## src/rtl/iot_byte_assembler.sv

```systemverilog
// iot_byte_assembler
// Collects a serial byte stream (most-significant byte first) into NBYTE-byte
// words and publishes each completed word with a valid flag and a phase count.
// Byte 16 of a word is held off with busy while the previous word is still
// unconsumed, so a pending word is never overwritten.
// Optional build macro: IOT_ASM_WCNT_EN adds the wcnt published-word counter.

module iot_byte_assembler #(
    parameter int NBYTE = 16
`ifdef IOT_ASM_WCNT_EN
    ,
    parameter int WCNT_W = 7
`endif
) (
    input  logic                 clk,
    input  logic                 rst,
    input  logic                 in_en,
    input  logic [7:0]           iot_in,
    input  logic                 stall,
`ifdef IOT_ASM_WCNT_EN
    output logic [WCNT_W-1:0]    wcnt,
`endif
    output logic                 busy,
    output logic [8*NBYTE-1:0]   data,
    output logic                 data_vld,
    output logic [3:0]           cnt_cycle
);

    localparam int DW     = 8 * NBYTE;
    localparam int BCNT_W = $clog2(NBYTE);
    localparam logic [BCNT_W-1:0] BCNT_LAST = BCNT_W'(NBYTE - 1);

    // Only the last NBYTE-1 bytes ever matter: the final byte goes straight
    // into data together with them.
    logic [BCNT_W-1:0] bcnt_r;
    logic [DW-9:0]     sreg_r;

    logic              accept_s;
    logic              complete_s;
    logic              consume_s;
    logic              hold_s;
    logic [DW-1:0]     shifted_s;

    logic [BCNT_W-1:0] bcnt_s;
    logic [DW-9:0]     sreg_s;
    logic [DW-1:0]     data_s;
    logic              data_vld_s;
    logic [3:0]        cnt_cycle_s;
    logic              busy_s;

    assign accept_s   = in_en && !busy;
    assign complete_s = accept_s && (bcnt_r == BCNT_LAST);
    assign consume_s  = data_vld && !stall;
    assign hold_s     = data_vld && stall;
    assign shifted_s  = {sreg_r, iot_in};

    // Next-state computation for byte counter, shift register and output word.
    always_comb begin
        bcnt_s      = bcnt_r;
        sreg_s      = sreg_r;
        data_s      = data;
        data_vld_s  = data_vld;
        cnt_cycle_s = cnt_cycle;
        if (complete_s) begin
            bcnt_s      = {BCNT_W{1'b0}};
            data_s      = shifted_s;
            data_vld_s  = 1'b1;
            cnt_cycle_s = 4'd1;
        end else begin
            if (accept_s) begin
                sreg_s = shifted_s[DW-9:0];
                bcnt_s = bcnt_r + BCNT_W'(1);
            end else begin
                sreg_s = sreg_r;
                bcnt_s = bcnt_r;
            end
            if (consume_s) begin
                data_vld_s = 1'b0;
            end else begin
                data_vld_s = data_vld;
            end
            // Phase count runs once per publish, wraps 15->0 and parks at 0;
            // it freezes while the word is being held back by stall.
            if ((cnt_cycle != 4'd0) && !hold_s) begin
                cnt_cycle_s = cnt_cycle + 4'd1;
            end else begin
                cnt_cycle_s = cnt_cycle;
            end
        end
        // busy depends only on next registered state, so it can be registered
        // itself without any path from stall in the current cycle.
        busy_s = (bcnt_s == BCNT_LAST) && data_vld_s;
    end

    // State and output registers.
    always_ff @(posedge clk or posedge rst) begin
        if (rst) begin
            bcnt_r    <= {BCNT_W{1'b0}};
            sreg_r    <= {(DW-8){1'b0}};
            data      <= {DW{1'b0}};
            data_vld  <= 1'b0;
            cnt_cycle <= 4'd0;
            busy      <= 1'b0;
        end else begin
            bcnt_r    <= bcnt_s;
            sreg_r    <= sreg_s;
            data      <= data_s;
            data_vld  <= data_vld_s;
            cnt_cycle <= cnt_cycle_s;
            busy      <= busy_s;
        end
    end

`ifdef IOT_ASM_WCNT_EN
    // Published-word counter, free-running with natural wrap.
    always_ff @(posedge clk or posedge rst) begin
        if (rst) begin
            wcnt <= {WCNT_W{1'b0}};
        end else if (complete_s) begin
            wcnt <= wcnt + WCNT_W'(1);
        end else begin
            wcnt <= wcnt;
        end
    end
`endif

endmodule

```

## config.mk

```make
export PLATFORM = asap7
export DESIGN_NAME = iot_byte_assembler
export DESIGN_NICKNAME = d
export VERILOG_FILES = /design/src/rtl/iot_byte_assembler.sv
export SDC_FILE = /design/constraint.sdc
export NUM_CORES = 1
export LEC_CHECK = 0
export BUFFER_PORTS_ARGS = -buffer_cell BUFx3_ASAP7_75t_R
export CORE_MARGIN = 1.2
export CORE_UTILIZATION = 41
export CORNER = BC
export CTS_BUF_LIST = BUFx8_ASAP7_75t_R
export DETAILED_ROUTE_END_ITERATION = 6
export PLACE_DENSITY = 0.59
export SYNTH_ARGS = -nofsm -noshare
export SYNTH_HDL_FRONTEND = slang
export SYNTH_SLANG_ARGS = --single-unit
```

## constraint.sdc

```tcl
# times in ps, capacitances in fF
create_clock -name clk -period 810 [get_ports clk]
set_input_delay 0 -clock clk [delete_from_list [all_inputs] [get_ports clk]]
set_output_delay 0 -clock clk [all_outputs]
set_load 10 [all_outputs]
```

==> metrics.log, run 1 <==
INFO  metric status = completed
INFO  metric postCtsSetupBuffers = 0
INFO  metric worst_skew_pair.late_latency = 64 ps
INFO  metric post-route-period-util = between 50% and 60%
INFO  metric io-pin-count = around 150
INFO  metric routed_wirelength = ~3 mm
INFO  metric first_global_vias = slightly below 9000
INFO  metric m3_length = 1.45 mm
INFO  metric top_layer_used_by_detailed_routing = M5
INFO  metric crit_required = 859 ps
INFO  metric postSynthCellCount = ~1000
INFO  metric grt_setup_unrepaired = false
INFO  metric timing.critical_path.mode_cell = NAND2x1_ASAP7_75t_R
INFO  metric route.m4.wl = ~220 um
INFO  metric critical_path_buf_inv_count = 2
INFO  metric cts_sink_count = approximately 260
INFO  metric fraction_of_final_layout_cells_with_drive_strength_greater_than_1 = 36.5%
INFO  metric worstHoldStart = in_en
INFO  metric r2r_setup_slack = about 380 ps
INFO  metric drt_iter0_drc = 263
INFO  metric worst_r2r_endpoint = data[38]$_DFFE_PP0P_
INFO  metric cp-end-kind = flip-flop
INFO  metric achievable-frequency = approximately 2.3 GHz
INFO  metric tritoncts.num_buffers = 30
INFO  metric unique_masters_post_synth = 27
INFO  metric synth-seq-area-share = 60.2%
INFO  metric relSlewSlack = around 23%
INFO  metric timing.critical_path.cells = NAND2x1 > NOR2x2 > BUFx6f > BUFx16f > NAND2x1 > OA21x2
INFO  metric m2Wirelength = approximately 1.3 mm
INFO  metric worst-slew-pin-transition = ~250 ps
INFO  metric drt.antenna.violating_nets = 0
INFO  metric crit-reg2reg-launch = busy$_DFF_PP0_
INFO  metric holdCritPathClass = in -> reg
INFO  metric critPathLaunchType = flip-flop
INFO  metric critical-path-slowest-cell = NOR2x2_ASAP7_75t_R
INFO  metric worst-setup-path-type = reg -> reg
INFO  metric cts-hold-fix-buffers = 55
INFO  metric start_util = 41.6%
INFO  metric drc_errors = 0
INFO  metric routabilityCongestion = 0.536
INFO  metric timing.final.hold_violations = 0
INFO  metric power_leakage = between 100 and 150 nW
INFO  metric worst_hold_path.num_cells = 4
INFO  metric avgSynthCellArea = 0.166 um^2
INFO  metric synth_top_flop_cell = DFFASRHQNx1_ASAP7_75t_R
INFO  metric holdPathEnd = sreg_r[9]$_DFFE_PP0P_
INFO  metric cts_tree = done
INFO  metric syn_to_final_growth = 21.6%
INFO  metric yosysWarnings = 1
INFO  metric setup_violations = 0
INFO  metric area_inside_the_core_boundary = 391 um^2
INFO  metric vdd_drop_max = 2.72 mV
INFO  metric cts-root-to-sink-buffers = 3
INFO  metric ctsRootBufferMaster = BUFx8_ASAP7_75t_R
INFO  metric grt_first_pass_wirelength = between 4 and 5 mm
INFO  metric cap_violations = 0
INFO  metric diodes_inserted = 0
INFO  metric fin_max_slew_vios = 0
INFO  metric powerDensity = 12600 nW/um^2
INFO  metric grt_max_degree = 130
INFO  metric place.port_buffers = ~150
INFO  metric totalNegativeSetupSlack = 0 ps
INFO  metric die-area = 498 um^2
INFO  metric post-layout-total-power = between 0.002 and 0.0025 W
INFO  metric average_via_count_per_standard_cell = about 6.1
INFO  metric finClkSkew = between 4 and 5 ps
INFO  metric globalRouteTotalUtil = between 7 and 8%
INFO  metric vias = 9725
INFO  metric worst-endpoint-arrival = a little under 500 ps
INFO  metric synth_area = between 150 and 200 um^2
INFO  metric cts_max_level = 1
INFO  metric die_h = roughly 22 um
INFO  metric fin_nets = around 1400
INFO  metric ctsResizeCount = 0
INFO  metric placementRows = 73
INFO  metric grt.overflow.total = 0
INFO  metric async_flop_share = 100%
INFO  metric critical-path-top-delay-family = simple AND/OR/NAND/NOR gates
INFO  metric worst-path-max-fanout = 73
INFO  metric route.detailed.wl_per_inst = between 1.5 and 2 um
INFO  metric postSynthRegisterBits = 258
INFO  metric clk_pin_slew_worst_paths = ~12 ps
INFO  metric dpl.hpwl = just under 2 mm
INFO  metric rr_worst_depth = 6
INFO  metric dieWidth = about 22 um
INFO  metric worst_path_largest_cell_delay = 71 ps
INFO  metric fin_crit = about 430 ps
INFO  metric drt_pass1_iterations = 3
==> cell usage in the layout, fill, tap and decap left out, types with 2 or more instances in the layout <==
cell and n:
BUFx3_ASAP7_75t_R 147, DFFASRHQNx1_ASAP7_75t_R 258, OA21x2_ASAP7_75t_R 137, BUFx2_ASAP7_75t_R 55, NOR2x1_ASAP7_75t_R 3, OA211x2_ASAP7_75t_R 2, AOI21x1_ASAP7_75t_R 112, INVx2_ASAP7_75t_R 3
OR2x2_ASAP7_75t_R 2, OR3x4_ASAP7_75t_R 7, BUFx8_ASAP7_75t_R 42, AO21x1_ASAP7_75t_R 2, XNOR2x2_ASAP7_75t_R 3, XOR2x2_ASAP7_75t_R 2, BUFx6f_ASAP7_75t_R 4, NAND2x1_ASAP7_75t_R 132
OR3x1_ASAP7_75t_R 2, TIEHIx1_ASAP7_75t_R 258, AND2x2_ASAP7_75t_R 115, INVx1_ASAP7_75t_R 144
==> through the flow <==
| stage | cell area, um^2 | util [%] | cells | hold slack (ps) | setup slack (ps) |
|---|---|---|---|---|---|
| 2_1_floorplan | 174 | - | 1235 | 1.06 | 319 |
| 3_3_place_gp | 185 | 47.4 | 1477 | 16.9 | 446 |
| 3_5_place_dp | 185 | 47.4 | 1477 | 16.7 | 430 |
| 4_1_cts | 197 | 50.5 | 1585 | 4.46 | 424 |
| 5_1_grt | 197 | 50.6 | 1586 | 5.86 | 363 |
| 6_report | 197 | 50.6 | 1586 | 7.42 | 378 |
==> flip-flops by register name (all words and copies together) (netlist names) <==
register   cells
data         128
sreg_r       120
bcnt_r         4
cnt_cycle      4
busy           1
data_vld       1
==> how the worst max path moves through the flow <==
stage	start	endpoint	slack, ps	cells after the start
2_1_floorplan	rst	bcnt_r[0]$_DFF_PP0_	319	1
3_3_place_gp	busy$_DFF_PP0_	data[60]$_DFFE_PP0P_	446	5
3_5_place_dp	busy$_DFF_PP0_	data[60]$_DFFE_PP0P_	430	5
4_1_cts	busy$_DFF_PP0_	data[63]$_DFFE_PP0P_	424	5
5_1_grt	busy$_DFF_PP0_	data[41]$_DFFE_PP0P_	363	6
6_report	busy$_DFF_PP0_	data[38]$_DFFE_PP0P_	378	6
==> per-layer routing <==
metal / up-vias / GRT usage, %
M7: - / 0
M6: 0 / 0
M5: 0 / 1.84
M4: 111 / 2.33
M3: 386 / 14.1
M2: 5571 / 17.9
M1: 3657 / -
==> worst register-to-register path, stage delays in order (launching register included) <==
cell	delay, ps
DFFASRHQNx1_ASAP7_75t_R	57
NAND2x1_ASAP7_75t_R	50
NOR2x2_ASAP7_75t_R	75
BUFx6f_ASAP7_75t_R	92
BUFx16f_ASAP7_75t_R	58
NAND2x1_ASAP7_75t_R	67
OA21x2_ASAP7_75t_R	18
==> synth_stat cells, types with 3 or more instances <==
| master | instances | area [um^2] |
|---|---|---|
| BUFx6f_ASAP7_75t_R | 22 | 3.21 |
| AOI21x1_ASAP7_75t_R | 112 | 13.1 |
| AND2x2_ASAP7_75t_R | 115 | 10.1 |
| INVx1_ASAP7_75t_R | 137 | 5.99 |
| XNOR2x2_ASAP7_75t_R | 3 | 0.481 |
| DFFASRHQNx1_ASAP7_75t_R | 258 | 97.8 |
| NAND2x1_ASAP7_75t_R | 132 | 11.5 |
| BUFx3_ASAP7_75t_R | 10 | 0.875 |
| BUFx2_ASAP7_75t_R | 21 | 1.53 |
| OR3x4_ASAP7_75t_R | 7 | 0.919 |
| NOR2x1_ASAP7_75t_R | 3 | 0.262 |
| OA21x2_ASAP7_75t_R | 137 | 14.0 |
==> logic make-up (layout without fill, tap and decap cells) <==
kind of cell	Yosys count	count (layout)	synth area share, %
DFF	258	258	60.2
AOI/OAI and AO/OA	254	254	17.0
buffers and inverters	192	397	7.47
xor gates and xnor gates	5	5	0.494
and+or+nand+nor	268	268	14.8
other	1	258	0.0269
==> where the power goes <==
part	total [W]	switching [W]	internal (W)	leakage, nW
Combinational	0.00111	0.000699	0.000407	64.9
Clock	0.000405	0.000170	0.000236	6.62
Sequential	0.000979	0.000158	0.000820	32.4
==> area by class of cell <==
class                           count  area (um^2)
Inverter                          137         6.02
Sequential cell                   258         97.8
Clock inverter                     11        0.525
Fill cell                        2086          193
Timing Repair Buffer              207         17.8
Clock buffer                       42         7.35
Tap cell                          146         4.26
Multi-Input combinational cell    527         52.5
Tie cell                          258         11.3
Power figures use the tool's default switching activity.
==> inputs of run 2 (changes only) <==
==> constraint.sdc (replaced) <==
# times in ps, capacitances in fF
create_clock -name clk -period 440 [get_ports clk]
set_input_delay 0 -clock clk [delete_from_list [all_inputs] [get_ports clk]]
set_output_delay 0 -clock clk [all_outputs]
set_load 10 [all_outputs]
==> run 2 against run 1 <==
Net effect:
- critical path depth down 1
- clock skew is 0.088 ps lower
- combinational power grew 84%
- global-route usage grew 0.18 points
- design area fell by 0.15%
- first-iteration DRC count shrank 31%
- clock power grew 62%
- largest power group unchanged
- highest routed layer unchanged
==> metrics.log, run 2 (same netlist as run 1, synthesis figures left out) <==
INFO  metric status = completed
INFO  metric worst-endpoint-arrival = 344 ps (-137 ps)
INFO  metric io-pin-count = 146 (unchanged)
INFO  metric clk_pin_slew_worst_paths = 12 ps (about the same)
INFO  metric vias = 9942 (+2.2%)
INFO  metric m2Wirelength = 1.30 mm (+3.7%)
INFO  metric ctsRootBufferMaster = BUFx8_ASAP7_75t_R
INFO  metric critPathLaunchType = flip-flop
INFO  metric fin_max_slew_vios = 0 (unchanged)
INFO  metric timing.critical_path.mode_cell = NAND2x1_ASAP7_75t_R
INFO  metric tritoncts.num_buffers = 30 (unchanged)
INFO  metric routed_wirelength = 3.11 mm (+2.9%)
INFO  metric diodes_inserted = 0 (unchanged)
INFO  metric setup_ws = 144 ps (-234 ps)
INFO  metric postPlaceCellArea = 187 um^2 (+0.68%)
INFO  metric dp_worst_setup_slack = 154 ps (-276 ps)
INFO  metric route.m4.wl = 214 um (-3.6%)
INFO  metric area_taken_by_multi_input_logic_gates = 52.5 um^2 (unchanged)
INFO  metric syn_to_final_growth = 21.4%
INFO  metric regMostFlops = data
INFO  metric crit_required = 488 ps (-371 ps)
INFO  metric cts_sink_count = 258 (unchanged)
INFO  metric cts_max_level = 1 (unchanged)
INFO  metric grt_max_degree = 73 (-44%)
INFO  metric post-layout-total-power = 0.00450 W (+81%)
INFO  metric place.port_buffers = 145 (unchanged)
INFO  metric fillers = 2118 (+1.5%)
INFO  metric relSlewSlack = 31.9% (+9.2 points)
INFO  metric post-route-period-util = 67.3% (+14 points)
INFO  metric worst_skew_pair.late_latency = 64 ps (about the same)
INFO  metric die_h = 22.3 um (unchanged)
INFO  metric worst-path-max-fanout = 35 (-52%)
INFO  metric drt_iter0_drc = 182 (-31%)
INFO  metric finClkSkew = 4.63 ps (-0.0883 ps)
INFO  metric top_layer_used_by_detailed_routing = M5
INFO  metric worst-setup-path-type = reg -> reg
INFO  metric die-area = 498 um^2 (unchanged)
INFO  metric cts_tree = done
INFO  metric vdd_drop_max = 4.73 mV (+74%)
INFO  metric fin_crit = 296 ps (-136 ps)
INFO  metric setup_violations = 0 (unchanged)
INFO  metric largest_register_ffs = 128 (unchanged)
INFO  metric drt_pass1_iterations = 3 (unchanged)
INFO  metric start_util = 41.6% (unchanged)
INFO  metric area_inside_the_core_boundary = 391 um^2 (unchanged)
INFO  metric timing.critical_path.cells = NAND2x1 > NOR2x2 > BUFx3 > NAND2x1 > OA21x2
INFO  metric grt_setup_unrepaired = false
INFO  metric worst-slew-pin-transition = 218 ps (-29.5 ps)
INFO  metric dpl.hpwl = 2.07 mm (+7.2%)
INFO  metric drc_errors = 0 (unchanged)
INFO  metric critical-path-slowest-cell = NOR2x2_ASAP7_75t_R
INFO  metric holdCritPathClass = in -> async
INFO  metric ctsResizeCount = 0 (unchanged)
INFO  metric drt.antenna.violating_nets = 0 (unchanged)
INFO  metric achievable-frequency = 3.38 GHz (+46%)
INFO  metric cts-hold-fix-buffers = 56 (+1.8%)
INFO  metric globalRouteTotalUtil = 7.52% (+0.18 points)
INFO  metric grt_first_pass_wirelength = 4.95 mm (+1.8%)
INFO  metric dieWidth = 22.3 um (unchanged)
INFO  metric largestRegisters = data x128, sreg_r x120
INFO  metric cts-root-to-sink-buffers = 3 (unchanged)
INFO  metric cap_violations = 0 (unchanged)
INFO  metric holdWs = 6.70 ps (-0.717 ps)
INFO  metric timing.final.hold_violations = 0 (unchanged)
INFO  metric worst_path_largest_cell_delay = 63 ps (-8 ps)
INFO  metric average_via_count_per_standard_cell = 6.24 (+1.7%)
INFO  metric totalNegativeSetupSlack = 0 ps (unchanged)
INFO  metric layout_common_cells = DFFASRHQNx1_ASAP7_75t_R, TIEHIx1_ASAP7_75t_R, BUFx3_ASAP7_75t_R, INVx1_ASAP7_75t_R, OA21x2_ASAP7_75t_R
INFO  metric power_leakage = 104 nW (-0.33%)
INFO  metric placementRows = 73 (unchanged)
INFO  metric powerDensity = 22800 nW/um^2 (+81%)
INFO  metric routabilityCongestion = 0.539 (+0.56%)
INFO  metric route.detailed.wl_per_inst = 1.95 um (+2.4%)
INFO  metric post_route_cell_area = 197 um^2 (-0.15%)
INFO  metric postCtsSetupBuffers = 0 (unchanged)
INFO  metric fraction_of_final_layout_cells_with_drive_strength_greater_than_1 = 36.7% (+0.21 points)
INFO  metric grt.overflow.total = 0 (unchanged)
INFO  metric cp-end-kind = flip-flop
INFO  metric m3_length = 1.51 mm (+4.4%)
INFO  metric area.sequential = 97.8 um^2 (unchanged)
INFO  metric fin_nets = 1445 (+0.98%)
INFO  metric first_global_vias = 9136 (+2.1%)
## run 2: cell count changes in the layout (fill, tap and decap cells not counted), sizes merged
cell	before	now
BUF	249	255
INV	148	150
## run 2: layout make-up
type / count / share of cell area (%)
repair buffers: 221 / 9.51
clock inverters: 13 / 0.311
tie cells: 258 / 5.72
clock buffers: 34 / 3.02
flip-flops and latches: 258 / 49.6
well taps: 146 / 2.16
multi-input cells: 527 / 26.6
inverters: 137 / 3.07
## run 2: per-stage QoR
stage                     util (%)  instances
after global routing          50.5       1594
after global placement        47.8       1491
after floorplan                  -       1235
final                         50.5       1594
after CTS                     50.5       1594
after detailed placement      47.8       1491
## run 2: metal layers
| metal | up-vias | track usage, % |
|---|---|---|
| M3 | 402 | 14.9 |
| M6 | 0 | 0 |
| M1 | 3679 | - |
| M2 | 5746 | 18.3 |
| M4 | 115 | 2.04 |
| M7 | - | 0 |
| M5 | 0 | 1.65 |
## run 2: worst max-delay path, delay by kind of cell (launching register included)
kind / cells / cell delay [ps]
flops: 1 / 58
simple gates: 3 / 130
buf+inv: 1 / 51
compound gates: 1 / 18
## run 2: path summary, 6_finish.rpt
kind                                          from                      end  slack, ps  cells past startpoint
hold reg to reg            sreg_r[115]$_DFFE_PP0P_  sreg_r[115]$_DFFE_PP0P_         41                      1
max in group asynchronous                      rst      data[5]$_DFFE_PP0P_        310                      8
min in group clk                         iot_in[2]    sreg_r[2]$_DFFE_PP0P_         10                      7
setup / recovery                    busy$_DFF_PP0_     data[52]$_DFFE_PP0P_        144                      5
setup reg to reg                    busy$_DFF_PP0_     data[52]$_DFFE_PP0P_        144                      5
hold / removal                                 rst      data[0]$_DFFE_PP0P_          7                      7
## run 2: power by group
| group | leakage (nW) | switching, W | internal [W] |
|---|---|---|---|
| sequential | 32.4 | 0.000293 | 0.00151 |
| clock | 5.44 | 0.000303 | 0.000354 |
| combinational | 65.7 | 0.00129 | 0.000751 |
| total | 104 | 0.00189 | 0.00261 |
